[src/rtl/cpu_control_sequencer_pkg.sv]
// Shared types and constants for the 8-bit CPU control sequencer.
package cpu_control_sequencer_pkg;

   typedef logic [3:0] opcode_t;

   localparam opcode_t OP_NOP = 4'h0;
   localparam opcode_t OP_LDA = 4'h1;
   localparam opcode_t OP_ADD = 4'h2;
   localparam opcode_t OP_SUB = 4'h3;
   localparam opcode_t OP_STA = 4'h4;
   localparam opcode_t OP_JMP = 4'h5;
   localparam opcode_t OP_JZ  = 4'h6;
   localparam opcode_t OP_OUT = 4'h7;
   localparam opcode_t OP_HLT = 4'hF;

   localparam logic [3:0] ALU_ADD_CODE = 4'h0;
   localparam logic [3:0] ALU_SUB_CODE = 4'h1;

   typedef enum logic [3:0] {
      S_IDLE    = 4'd0,
      S_F_ADDR  = 4'd1,
      S_F_INSTR = 4'd2,
      S_DECODE  = 4'd3,
      S_OPERAND = 4'd4,
      S_M_ADDR  = 4'd5,
      S_M_ACC   = 4'd6,
      S_ALU_WB  = 4'd7,
      S_HALT    = 4'd8
   } state_e;

   // Instruction class flags produced by the decoder.
   typedef struct packed {
      logic is_mem;
      logic is_jump;
      logic is_alu;
      logic is_one_byte;
      logic illegal;
   } dec_t;

endpackage

[src/rtl/cpu_control_sequencer_if.sv]
// Control/status bundle between the sequencer and the CPU datapath.
interface cpu_control_sequencer_if #(
   parameter int DATA_W = 8
) ();
   logic              run;
   logic [DATA_W-1:0] mem_data;
   logic              zero_flag;
   logic              mar_load;
   logic              mar_sel;
   logic              pc_inc;
   logic              pc_load;
   logic              ir_load;
   logic              opnd_load;
   logic              a_load;
   logic              a_sel;
   logic              b_load;
   logic [3:0]        alu_op;
   logic              flag_load;
   logic              ram_we;
   logic              out_load;
   logic              halted;
   logic              illegal_op;

   modport master (
      input  run, mem_data, zero_flag,
      output mar_load, mar_sel, pc_inc, pc_load, ir_load, opnd_load,
             a_load, a_sel, b_load, alu_op, flag_load, ram_we, out_load,
             halted, illegal_op
   );

   modport slave (
      output run, mem_data, zero_flag,
      input  mar_load, mar_sel, pc_inc, pc_load, ir_load, opnd_load,
             a_load, a_sel, b_load, alu_op, flag_load, ram_we, out_load,
             halted, illegal_op
   );
endinterface

[src/rtl/cpu_control_sequencer_instr_decoder.sv]
// Combinational opcode classifier used by the sequencer FSM.
module cpu_instr_decoder
   import cpu_control_sequencer_pkg::*;
(
   input  opcode_t opcode,
   output dec_t    dec
);

   // Map the opcode nibble onto instruction class flags.
   always_comb begin
      dec = '0;
      case (opcode)
         OP_NOP, OP_OUT, OP_HLT: dec.is_one_byte = 1'b1;
         OP_LDA, OP_STA:         dec.is_mem      = 1'b1;
         OP_ADD, OP_SUB: begin
            dec.is_mem = 1'b1;
            dec.is_alu = 1'b1;
         end
         OP_JMP, OP_JZ:          dec.is_jump     = 1'b1;
         default: begin
            // Undefined opcodes run as a one-byte NOP.
            dec.illegal     = 1'b1;
            dec.is_one_byte = 1'b1;
         end
      endcase
   end

endmodule

[src/rtl/cpu_control_sequencer.sv]
// Fetch/decode/execute state machine for the 8-bit CPU. Holds only the FSM
// state and a shadow copy of the opcode nibble; the datapath owns PC/IR/A/B.
module cpu_control_sequencer
   import cpu_control_sequencer_pkg::*;
#(
   parameter int         DATA_W  = 8,
   parameter logic [3:0] ALU_ADD = ALU_ADD_CODE,
   parameter logic [3:0] ALU_SUB = ALU_SUB_CODE
) (
   input  logic                   clk,
   input  logic                   reset,
   cpu_control_sequencer_if.master bus
);

   state_e  state_q, state_d;
   opcode_t opcode_q, opcode_d;
   dec_t    dec;

   logic       mar_load;
   logic       mar_sel;
   logic       pc_inc;
   logic       pc_load;
   logic       ir_load;
   logic       opnd_load;
   logic       a_load;
   logic       a_sel;
   logic       b_load;
   logic [3:0] alu_op;
   logic       flag_load;
   logic       ram_we;
   logic       out_load;
   logic       halted;
   logic       illegal_op;

   cpu_instr_decoder u_decoder (
      .opcode (opcode_q),
      .dec    (dec)
   );

   // Next-state and opcode capture; the opcode is latched alongside ir_load.
   always_comb begin
      state_d  = state_q;
      opcode_d = opcode_q;
      case (state_q)
         S_IDLE:    if (bus.run) state_d = S_F_ADDR;
         S_F_ADDR:  state_d = S_F_INSTR;
         S_F_INSTR: begin
            opcode_d = bus.mem_data[DATA_W-1 -: 4];
            state_d  = S_DECODE;
         end
         S_DECODE: begin
            if (opcode_q == OP_HLT)   state_d = S_HALT;
            else if (dec.is_one_byte) state_d = S_F_ADDR;
            else                      state_d = S_OPERAND;
         end
         S_OPERAND: state_d = dec.is_jump ? S_F_ADDR : S_M_ADDR;
         S_M_ADDR:  state_d = S_M_ACC;
         S_M_ACC:   state_d = dec.is_alu ? S_ALU_WB : S_F_ADDR;
         S_ALU_WB:  state_d = S_F_ADDR;
         S_HALT:    if (bus.run) state_d = S_F_ADDR;
         default:   state_d = S_IDLE;
      endcase
   end

   // State register; asynchronous reset aborts any instruction in flight.
   always_ff @(posedge clk or negedge reset) begin
      if (!reset) begin
         state_q  <= S_IDLE;
         opcode_q <= OP_NOP;
      end else begin
         state_q  <= state_d;
         opcode_q <= opcode_d;
      end
   end

   // Control strobes decoded from the registered state and opcode.
   always_comb begin
      mar_load   = 1'b0;
      mar_sel    = 1'b0;
      pc_inc     = 1'b0;
      pc_load    = 1'b0;
      ir_load    = 1'b0;
      opnd_load  = 1'b0;
      a_load     = 1'b0;
      a_sel      = 1'b0;
      b_load     = 1'b0;
      alu_op     = ALU_ADD;
      flag_load  = 1'b0;
      ram_we     = 1'b0;
      out_load   = 1'b0;
      halted     = 1'b0;
      illegal_op = 1'b0;
      case (state_q)
         S_F_ADDR: mar_load = 1'b1;
         S_F_INSTR: begin
            ir_load = 1'b1;
            pc_inc  = 1'b1;
         end
         S_DECODE: begin
            if (dec.illegal)                illegal_op = 1'b1;
            else if (opcode_q == OP_OUT)    out_load   = 1'b1;
            else if (!dec.is_one_byte)      mar_load   = 1'b1;
         end
         S_OPERAND: begin
            if (opcode_q == OP_JMP) begin
               pc_load = 1'b1;
            end else if (opcode_q == OP_JZ) begin
               // Exactly one of pc_load/pc_inc: taken branch or skip operand.
               pc_load = bus.zero_flag;
               pc_inc  = ~bus.zero_flag;
            end else begin
               opnd_load = 1'b1;
               pc_inc    = 1'b1;
            end
         end
         S_M_ADDR: begin
            mar_load = 1'b1;
            mar_sel  = 1'b1;
         end
         S_M_ACC: begin
            if (opcode_q == OP_LDA)      a_load = 1'b1;
            else if (opcode_q == OP_STA) ram_we = 1'b1;
            else if (dec.is_alu)         b_load = 1'b1;
         end
         S_ALU_WB: begin
            a_load    = 1'b1;
            a_sel     = 1'b1;
            flag_load = 1'b1;
            alu_op    = (opcode_q == OP_SUB) ? ALU_SUB : ALU_ADD;
         end
         S_HALT:  halted = 1'b1;
         default: ;
      endcase
   end

   assign bus.mar_load   = mar_load;
   assign bus.mar_sel    = mar_sel;
   assign bus.pc_inc     = pc_inc;
   assign bus.pc_load    = pc_load;
   assign bus.ir_load    = ir_load;
   assign bus.opnd_load  = opnd_load;
   assign bus.a_load     = a_load;
   assign bus.a_sel      = a_sel;
   assign bus.b_load     = b_load;
   assign bus.alu_op     = alu_op;
   assign bus.flag_load  = flag_load;
   assign bus.ram_we     = ram_we;
   assign bus.out_load   = out_load;
   assign bus.halted     = halted;
   assign bus.illegal_op = illegal_op;

endmodule

[src/flat_wrapper.sv]
// flat-port wrapper written by rule: the top's interface ports become plain ports
module cpu_control_sequencer_flat import cpu_control_sequencer_pkg::*;
#(
   parameter int         DATA_W  = 8,
   parameter logic [3:0] ALU_ADD = ALU_ADD_CODE,
   parameter logic [3:0] ALU_SUB = ALU_SUB_CODE
)
  (clk, reset, bus_run, bus_mem_data, bus_zero_flag, bus_mar_load, bus_mar_sel, bus_pc_inc, bus_pc_load, bus_ir_load, bus_opnd_load, bus_a_load, bus_a_sel, bus_b_load, bus_alu_op, bus_flag_load, bus_ram_we, bus_out_load, bus_halted, bus_illegal_op);
  cpu_control_sequencer_if #(.DATA_W(DATA_W)) bus_i ();
  input  logic clk;
  input  logic reset;
  input wire logic [$bits(bus_i.run)-1:0] bus_run;
  input wire logic [$bits(bus_i.mem_data)-1:0] bus_mem_data;
  input wire logic [$bits(bus_i.zero_flag)-1:0] bus_zero_flag;
  output wire logic [$bits(bus_i.mar_load)-1:0] bus_mar_load;
  output wire logic [$bits(bus_i.mar_sel)-1:0] bus_mar_sel;
  output wire logic [$bits(bus_i.pc_inc)-1:0] bus_pc_inc;
  output wire logic [$bits(bus_i.pc_load)-1:0] bus_pc_load;
  output wire logic [$bits(bus_i.ir_load)-1:0] bus_ir_load;
  output wire logic [$bits(bus_i.opnd_load)-1:0] bus_opnd_load;
  output wire logic [$bits(bus_i.a_load)-1:0] bus_a_load;
  output wire logic [$bits(bus_i.a_sel)-1:0] bus_a_sel;
  output wire logic [$bits(bus_i.b_load)-1:0] bus_b_load;
  output wire logic [$bits(bus_i.alu_op)-1:0] bus_alu_op;
  output wire logic [$bits(bus_i.flag_load)-1:0] bus_flag_load;
  output wire logic [$bits(bus_i.ram_we)-1:0] bus_ram_we;
  output wire logic [$bits(bus_i.out_load)-1:0] bus_out_load;
  output wire logic [$bits(bus_i.halted)-1:0] bus_halted;
  output wire logic [$bits(bus_i.illegal_op)-1:0] bus_illegal_op;
  assign bus_i.run = bus_run;
  assign bus_i.mem_data = bus_mem_data;
  assign bus_i.zero_flag = bus_zero_flag;
  assign bus_mar_load = bus_i.mar_load;
  assign bus_mar_sel = bus_i.mar_sel;
  assign bus_pc_inc = bus_i.pc_inc;
  assign bus_pc_load = bus_i.pc_load;
  assign bus_ir_load = bus_i.ir_load;
  assign bus_opnd_load = bus_i.opnd_load;
  assign bus_a_load = bus_i.a_load;
  assign bus_a_sel = bus_i.a_sel;
  assign bus_b_load = bus_i.b_load;
  assign bus_alu_op = bus_i.alu_op;
  assign bus_flag_load = bus_i.flag_load;
  assign bus_ram_we = bus_i.ram_we;
  assign bus_out_load = bus_i.out_load;
  assign bus_halted = bus_i.halted;
  assign bus_illegal_op = bus_i.illegal_op;
  cpu_control_sequencer #(.DATA_W(DATA_W), .ALU_ADD(ALU_ADD), .ALU_SUB(ALU_SUB)) u_core (.clk(clk), .reset(reset), .bus(bus_i));
endmodule
[config.mk]
export PLATFORM = asap7
export DESIGN_NAME = cpu_control_sequencer_flat
export DESIGN_NICKNAME = d
export VERILOG_FILES = /design/src/rtl/cpu_control_sequencer_pkg.sv /design/src/rtl/cpu_control_sequencer_if.sv /design/src/rtl/cpu_control_sequencer_instr_decoder.sv /design/src/rtl/cpu_control_sequencer.sv /design/src/flat_wrapper.sv
export SDC_FILE = /design/constraint.sdc
export NUM_CORES = 1
export LEC_CHECK = 0
export BUFFER_PORTS_ARGS = -buffer_cell BUFx4_ASAP7_75t_R
export CORE_UTILIZATION = 49
export CORNER = TC
export DETAILED_ROUTE_END_ITERATION = 6
export PLACE_DENSITY = 0.8
export RECOVER_POWER = 50
export SYNTH_ARGS = -nofsm -noshare
export SYNTH_HDL_FRONTEND = slang
export SYNTH_SLANG_ARGS = --single-unit
[constraint.sdc]
# times in ps, capacitances in fF
create_clock -name clk -period 310 [get_ports clk]
set_clock_uncertainty 20 [all_clocks]
set_input_delay 46.5 -clock clk [delete_from_list [all_inputs] [get_ports clk]]
set_output_delay 46.5 -clock clk [all_outputs]
set_load 2 [all_outputs]
==> flow_summary.ini, run 1 <==
[outcome]
status = completed

[synthesis]
ys_seq_area_share_pct = 30.7
yosysTopAreaCell = DFFASRHQNx1
synthDominantCellAreaShare_pct = 30.7
synth.avg_cell_area_um2 = 0.124
synth_cell_types = 28
synth_flop_cell = DFFASRHQNx1
syn_area_um2 = 9.89
synth.most_common_cell = AND3x1
synthTopCellsByArea = DFFASRHQNx1, AND3x1, AO21x1
synth_common_cells = AND3x1, AO21x1, DFFASRHQNx1
yosys_warnings = 1
synth_cells = 80
synth-seq-cells = 8
async_flop_share_pct = 100

[setup_path]
rr_startpoint = u_core.state_q[3]$_DFFE_PN0P_
cp_max_fo = 5
reg2regPathDepth = 5
end_kind = primary output
worstSetupPathType = register to primary output
worstReg2RegEnd = u_core.opcode_q[2]$_DFFE_PN0P_
cp.arrival_ps = 241
startpoint_type = register
reg2reg_slack_ps = 63
crit_required_ps = 244

[grt]
m3_usage_pct = 14.1
grt_max_degree = 9
grt_util_m4_pct = 2.10
overflow = 0
grt_pass1_vias = 856
grt_use_total_pct = 6.83
grt-busiest-layer = M3
grt_pass1_wl_um = 368
grt_use_m2_pct = 13.3

[floorplanning]
die_area_um2 = 42.1
die_w_um = 6.49
row_count = 16
initial_core_util_pct = 51.7
ios = 30
die_h_um = 6.49
design.core.area_um2 = 19.1

[layout]
final_area_um2 = 14.3
num_antenna_cells = 0
stdcell_count = 156
layout-drive-gt1-share_pct = 52.4
areaGrowthSynthToFinish_pct = 44.7
fin_util_pct = 74.8
nNetsFinal = 138

[worst_hold_path]
hp-class = input port to async pin

[placed_design]
io_buffers = 22
hpwl_um = 174
gp_congestion = 0.475
dpl_cell_area_um2 = 12.8
placed_cells = 140

[pwr]
max-vdd-ir-drop_mv = 5.90
leakage_nw = 13.2
power-per-cell-area_nw_per_um2 = 20300

[sta]
tightestPinTransition_ps = 58.9
slew_headroom_pct = 81.6
clock.fmax_ghz = 3.26
slew_violations = 0
setup_viol = 0
period_share_pct = 99.0
timing.hold.ws_ps = 0.507
hold_violations = 0
fin_crit_ps = 307

[job]
max-cap-violations = 0

[clock_network]
cts-root-buf = BUFx2
numCtsBuffers = 3
clock_path_buffers = 2
cts_sinks = 8
cts_tree = done
path_clk_slew_ps = 17
htreeDepth = 1
clock_latency_ps = 38

[detailed_routing]
drtIter0Drc = 16
wl_per_cell_um = 1.56
drtPass1Iterations = 2
num_vias = 941
drcViolationCount = 0
wirelength_um = 244
final_antenna_net_count = 0
via_per_inst = 6.03
## repair_timing
| item | 4_1_cts | 5_1_grt |
|---|---|---|
| endpoints found under the setup margin | 4 | 5 |
| hold buffers | 1 | 0 |
| pin swaps | 0 | 8 |
| endpoints found under the hold margin | 8 | 0 |
| gates resized for setup | 0 | 5 |
| setup buffers | 8 | 5 |
## critical path, cell delays in order, from the launching register on
cell         delay [ps]
DFFASRHQNx1          68
INVx2                21
AND4x2               42
AND3x1               30
OR2x2                22
BUFx4f               17
## how the worst max path moves through the flow
stage               slack [ps]             to  cells after the start                      startpoint
floorplan                   55  bus_alu_op[0]                      4   u_core.state_q[2]$_DFFE_PN0P_
global placement            29   bus_mar_load                      5   u_core.state_q[1]$_DFFE_PN0P_
detailed placement          25   bus_mar_load                      5   u_core.state_q[1]$_DFFE_PN0P_
CTS                         -2   bus_mar_load                      5  u_core.opcode_q[2]$_DFFE_PN0P_
global route                -4   bus_mar_load                      5   u_core.state_q[1]$_DFFE_PN0P_
finish                       3   bus_mar_load                      5   u_core.state_q[1]$_DFFE_PN0P_
## final cells by class
| type | instances | area, um^2 |
|---|---|---|
| Multi-Input combinational cell | 53 | 5.25 |
| Fill cell | 104 | 4.83 |
| Timing Repair Buffer | 41 | 3.98 |
| Sequential cell | 8 | 3.03 |
| Tap cell | 32 | 0.933 |
| Tie cell | 11 | 0.481 |
| Inverter | 8 | 0.408 |
| Clock buffer | 3 | 0.219 |
## cell usage in the layout (no fill, tap or decap), types with 4 or more instances in the layout
cell	netlist	final
BUFx3	1	17
AO21x1	8	8
BUFx2	4	4
BUFx4	0	20
AND3x1	9	8
TIEHIx1	1	8
INVx1	5	4
INVx2	3	4
DFFASRHQNx1	8	8
NOR2x1	7	7
## report_power, final
| part | switching [mW] | internal (mW) | leakage, nW |
|---|---|---|---|
| sequential | 0.0140 | 0.0466 | 1.33 |
| combinational | 0.0949 | 0.114 | 11.7 |
| clock | 0.0108 | 0.00992 | 0.205 |
| total | 0.120 | 0.171 | 13.2 |
## sequential cells by signal (all words and copies together), names as in the netlist
signal / cells
u_core.state_q: 4
u_core.opcode_q: 4
## metal layers
layer  wire length (um)  vias up
M7                    0        -
M6                    0        0
M5                   15        0
M4                   20       20
M3                  124       68
M2                   82      507
M1                    -      346
## through the flow
stage / setup TNS, ps / power (mW) / setup WS, ps
global placement: 0 / 0.232 / 28.5
floorplan: 0 / 0.213 / 54.7
detailed placement: 0 / 0.234 / 25.4
global route: -9.26 / 0.300 / -4.04
finish: 0 / 0.291 / 2.99
CTS: -1.63 / 0.274 / -1.63
## cells by family (layout without fill, tap and decap cells)
kind of cell / after synthesis / after routing / share of synthesized area (%)
other: 2 / 11 / 0.885
AOI/OAI and AO/OA: 14 / 14 / 14.3
xor gates and xnor gates: 1 / 1 / 1.77
DFF: 8 / 8 / 30.7
and+or+nand+nor: 38 / 38 / 36.3
buffers and inverters: 17 / 52 / 16.1
Power figures use the tool's default switching activity.
==> inputs of run 2 (changes only) <==
- ABC_AREA: not set -> 1
- CORE_UTILIZATION: 49 -> 50
- CTS_CLUSTER_SIZE: not set -> 16
==> run 2 against run 1 <==
Compared with the run above: critical path depth stayed put; first-iteration DRC count rose by 25%; synthesized area is 7.2% higher; non-clock buffer count is 1 lower; worst hold slack better by 16 ps; maximum frequency is 0.39% higher; combinational power up 9%; synthesized cell count up 16%; die area rose by 3.5%; sequential power rose by 6.3%; final area increased by 11%; critical endpoint unchanged; largest power group unchanged.
==> flow_summary.ini, run 2 <==
[pwr]
max-vdd-ir-drop_mv = 6.53
p_comb_share_pct = 72.8
internal-power_mw = 0.166
swShare_pct = 46.9
leakage_nw = 14.1
pwr-share-clk_pct = 6.6
sequentialPowerShare_pct = 20.6
switchingPower_mw = 0.147
power-per-cell-area_nw_per_um2 = 19700

[clock_network]
htreeDepth = 1
cts_tree = done
cts-root-buf = BUFx2
cts_sinks = 8
clock_latency_ps = 38
path_clk_slew_ps = 16
clock_path_buffers = 2
numCtsBuffers = 3

[floorplanning]
die_area_um2 = 43.6
initial_core_util_pct = 54.1
row_count = 16
die_h_um = 6.60
ios = 30
design.core.area_um2 = 19.6
die_w_um = 6.60

[setup_path]
reg2regPathDepth = 5
critPathMostFrequentCell = OAI21x1
crit_family = flip-flops
worstSetupPathType = register to primary output
rr_startpoint = u_core.state_q[3]$_DFFE_PN0P_
startpoint = u_core.state_q[3]$_DFFE_PN0P_
critPathMaxStageDelay_ps = 80
cpMaxStageDelayCell = DFFASRHQNx1
crit_chain = NAND2x1, NOR2x2, OAI21x1, OAI21x1, BUFx4
critical_path.n_buffers_inverters = 1
cp_max_fo = 5
cp.arrival_ps = 239
startpoint_type = register
crit_required_ps = 244
worstReg2RegEnd = u_core.opcode_q[2]$_DFFE_PN0P_
end_kind = primary output
reg2reg_slack_ps = 72
path_depth = 5
cp-endpoint = bus_mar_load

[placed_design]
pre_cts_ws_ps = 31.9
hpwl_um = 161
gp_congestion = 0.494
placed_cells = 151
io_buffers = 22

[grt]
grt_use_total_pct = 6.58
overflow = 0
grt_max_degree = 9
grt_pass1_vias = 834
grt_pass1_wl_um = 346

[sta]
hold_violations = 0
slew_violations = 0
slew_headroom_pct = 80.8
clock.fmax_ghz = 3.27
period_share_pct = 98.7
rsz0062_at_grt = true
worst_slack_ps = 4.18
finalSetupTns_ps = 0
tightestPinTransition_ps = 61.5
setup_viol = 0
timing.hold.ws_ps = 16.1
fin_crit_ps = 306

[detailed_routing]
num_vias = 867
drtPass1Iterations = 2
wl_per_cell_um = 1.27
final_antenna_net_count = 0
via_per_inst = 5.07
m3_wirelength_um = 114
wl_m2_um = 68
wirelength_um = 218
drtIter0Drc = 20
drcViolationCount = 0
detailroute.wirelength.m4_um = 21

[layout]
layout-drive-gt1-share_pct = 48.2
mostFrequentLayoutCell = BUFx4
num_antenna_cells = 0
stdcell_count = 171
final_cell_mix = BUFx4, NOR2x1, BUFx3
areaGrowthSynthToFinish_pct = 49.9
nNetsFinal = 153
reg_top3 = u_core.opcode_q (4), u_core.state_q (4)

[synthesis]
ys_seq_area_share_pct = 28.6
synth.most_common_cell = NOR2x1
synth_common_cells = NOR2x1, INVx1, AND2x2
yosys_warnings = 1
synth_cell_types = 23
synth-seq-cells = 8
synth_compound_area_share_pct = 12.5
synthAdderAreaFrac_pct = 0
yosysTopAreaCell = DFFASRHQNx1
synthDominantCellAreaShare_pct = 28.6
synthTopCellsByArea = DFFASRHQNx1, NOR2x1, AND2x2
synthSimpleGateAreaFrac_pct = 46.8
synth_comb_area_leader = simple AND/OR/NAND/NOR gates
async_flop_share_pct = 100
synth_xor_area_share_pct = 0
synth_flop_cell = DFFASRHQNx1
synth.avg_cell_area_um2 = 0.114
syn_area_um2 = 10.6
synth_cells = 93

[outcome]
status = completed

[job]
max-cap-violations = 0

[worst_hold_path]
hp-class = input port to register
==> run 2: kinds of logic (layout without fill, tap and decap cells) <==
family	count (synthesis)	in the layout
AND/OR/NAND/NOR	50	50
buffers and inverters	20	57
AO/OA/AOI/OAI	13	13
flip-flops	8	8
other	2	11
==> run 2: stage by stage <==
step / total power, mW / utilization [%] / instance area (um^2)
floorplan: 0.216 / - / 11.0
global placement: 0.242 / 70.1 / 13.7
detailed placement: 0.244 / 70.1 / 13.7
CTS: 0.296 / 76.6 / 15.0
global route: 0.326 / 81.1 / 15.9
finish: 0.313 / 81.1 / 15.9
==> run 2: worst min path at each step <==
| stage | startpoint | end | cells past startpoint | slack (ps) |
|---|---|---|---|---|
| after global routing | bus_mem_data[7] | u_core.opcode_q[3]$_DFFE_PN0P_ | 2 | 13 |
| after global placement | reset | u_core.state_q[0]$_DFFE_PN0P_ | 1 | 29 |
| final | bus_mem_data[4] | u_core.opcode_q[0]$_DFFE_PN0P_ | 2 | 16 |
| after detailed placement | reset | u_core.state_q[3]$_DFFE_PN0P_ | 1 | 29 |
| after CTS | reset | u_core.state_q[2]$_DFFE_PN0P_ | 2 | 1 |
| after floorplan | reset | u_core.opcode_q[0]$_DFFE_PN0P_ | 0 | 5 |
==> run 2: area by class of cell <==
class / instances / area (um^2)
clock buffers: 3 / 0.219
fillers: 107 / 3.70
inverters: 14 / 0.642
multi-input cells: 63 / 6.63
flip-flops and latches: 8 / 3.03
well taps: 32 / 0.933
tie cells: 11 / 0.481
repair buffers: 40 / 3.95
==> run 2: repair_timing <==
action / 4_1_cts / 5_1_grt
hold buffers: 1 / 1
setup buffers: 8 / 7
hold endpoints to repair: 8 / 8
endpoints found under the setup margin: 9 / 8
pin swaps: 2 / 8
resized for setup: 3 / 6
==> run 2: power groups by stage <==
stage	sequential [mW]	combinational [mW]	clock [mW]
finish	0.0645	0.228	0.0205
global route	0.0653	0.238	0.0225
CTS	0.0631	0.212	0.0206
detailed placement	0.0742	0.170	0
global placement	0.0736	0.168	0
floorplan	0.0640	0.152	0
==> run 2: per-layer routing <==
layer | share of wire, % | up-vias | GRT usage, %
M7 | 0 | - | 0
M6 | 0 | 0 | 0
M5 | 6.0 | 0 | 4.02
M4 | 9.6 | 18 | 2.45
M3 | 52 | 49 | 13.7
M2 | 31 | 441 | 12.0
M1 | - | 359 | -
==> inputs of run 3 (changes only) <==
- RECOVER_POWER: 50 -> 100
==> run 3 against run 2 <==
Compared with the run above: global-route usage unchanged; critical endpoint unchanged; clock-buffer cell count unchanged; routed wire length unchanged; non-clock buffer count unchanged; maximum frequency unchanged; critical path type unchanged; largest power group unchanged.
==> flow_summary.ini, run 3 (synthesized netlist as in run 2, its figures left out) <==
[outcome]
status = completed

[placed_design]
gp_congestion = 0.494
io_buffers = 22
hpwl_um = 161
pre_cts_ws_ps = 31.9

[layout]
num_antenna_cells = 0
num-fill-cells = 108
reg_top3 = u_core.opcode_q (4), u_core.state_q (4)
layout-drive-gt1-share_pct = 47.5
mostFrequentLayoutCell = BUFx4
nNetsFinal = 153
areaGrowthSynthToFinish_pct = 49.7
final_cell_mix = BUFx4, NOR2x1, INVx1, BUFx3
fin_util_pct = 81.0

[floorplanning]
initial_core_util_pct = 54.1
row_count = 16
ios = 30
die_w_um = 6.60
design.core.area_um2 = 19.6
die_area_um2 = 43.6
die_h_um = 6.60

[detailed_routing]
final_antenna_net_count = 0
detailroute.wirelength.m4_um = 21
wirelength_um = 218
drtIter0Drc = 20
via_per_inst = 5.07
highest_layer = M5
drcViolationCount = 0
drtPass1Iterations = 2
m3_wirelength_um = 114
wl_m2_um = 68
wl_per_cell_um = 1.27
num_vias = 867

[pwr]
sequentialPowerShare_pct = 20.5
switchingPower_mw = 0.146
leakage_nw = 14.1
p_comb_share_pct = 72.9
max-vdd-ir-drop_mv = 6.52
internal-power_mw = 0.165
swShare_pct = 47.0
power-per-cell-area_nw_per_um2 = 19700
pwr-share-clk_pct = 6.6

[setup_path]
critPathMostFrequentCell = OAI21x1
startpoint_type = register
crit_required_ps = 244
critical_path.n_buffers_inverters = 1
crit_family = flip-flops
crit_chain = NAND2x1, NOR2x2, OAI21x1, OAI21x1, BUFx4
end_kind = primary output
cp_max_fo = 5
cpMaxStageDelayCell = DFFASRHQNx1
critPathMaxStageDelay_ps = 80
cp.arrival_ps = 239
worstSetupPathType = register to primary output

[grt]
grt_pass1_vias = 834
grt_pass1_wl_um = 346
grt_max_degree = 9
grt_use_total_pct = 6.58
overflow = 0

[clock_network]
path_clk_slew_ps = 16
cts_sinks = 8
htreeDepth = 1
cts_tree = done
numCtsBuffers = 3
clock_path_buffers = 2
cts-root-buf = BUFx2
clock_latency_ps = 38

[sta]
rsz0062_at_grt = true
worst_slack_ps = 4.18
hold_violations = 0
finalSetupTns_ps = 0
timing.hold.ws_ps = 16.1
tightestPinTransition_ps = 59.2
slew_violations = 0
slew_headroom_pct = 81.5
setup_viol = 0
clock.fmax_ghz = 3.27
period_share_pct = 98.7
fin_crit_ps = 306

[worst_hold_path]
hp-class = input port to register

[job]
max-cap-violations = 0
-- run 3: power by group through the flow --
stage                     combinational, mW  clock [mW]  sequential, mW
after floorplan                       0.152           0          0.0640
after global placement                0.168           0          0.0736
after detailed placement              0.170           0          0.0742
after CTS                             0.212      0.0206          0.0631
after global routing                  0.237      0.0225          0.0649
final                                 0.227      0.0205          0.0641
-- run 3: final timing paths --
path | start | endpoint | slack, ps | depth (start not counted)
worst min register to register | u_core.opcode_q[3]$_DFFE_PN0P_ | u_core.opcode_q[3]$_DFFE_PN0P_ | 77 | 3
worst max register to register | u_core.state_q[1]$_DFFE_PN0P_ | u_core.opcode_q[2]$_DFFE_PN0P_ | 65 | 6
max in group asynchronous | reset | u_core.opcode_q[1]$_DFFE_PN0P_ | 238 | 3
min in group asynchronous | reset | u_core.state_q[3]$_DFFE_PN0P_ | 17 | 3
worst max-delay path | u_core.state_q[3]$_DFFE_PN0P_ | bus_mar_load | 4 | 5
worst min-delay path | bus_mem_data[4] | u_core.opcode_q[0]$_DFFE_PN0P_ | 16 | 2
-- run 3: layout make-up --
class	instances	area (um^2)	area share, %
Inverter	14	0.627	3.95
Sequential cell	8	3.03	19.1
Tap cell	32	0.933	5.88
Multi-Input combinational cell	63	6.63	41.8
Timing Repair Buffer	40	3.94	24.8
Clock buffer	3	0.219	1.38
Tie cell	11	0.481	3.03
-- run 3: what timing repair did --
| action | in CTS | in global routing |
|---|---|---|
| hold buffers | 1 | 1 |
| gates cloned | 0 | 0 |
| setup buffers | 8 | 7 |
| resized for setup | 3 | 6 |
| endpoints found under the setup margin | 9 | 8 |
| pin swaps | 2 | 8 |
| hold endpoints to repair | 8 | 8 |
-- run 3: worst register-to-register path: cells and delay by family (launching register included) --
kind	cells	stage delay, ps
compound gates	1	18
buf+inv	2	59
flops	1	77
simple gates	3	53
-- run 3: through the flow --
step,instances,cell area [um^2],power (mW)
global placement,151,13.7,0.242
detailed placement,151,13.7,0.244
global route,171,15.9,0.325
floorplan,102,11.0,0.216
finish,171,15.9,0.312
CTS,163,15.0,0.296
-- run 3: routing by layer --
layer	vias up	GRT usage (%)
M3	49	13.7
M1	359	-
M6	0	0
M4	18	2.45
M2	441	12.0
M7	-	0
M5	0	4.02
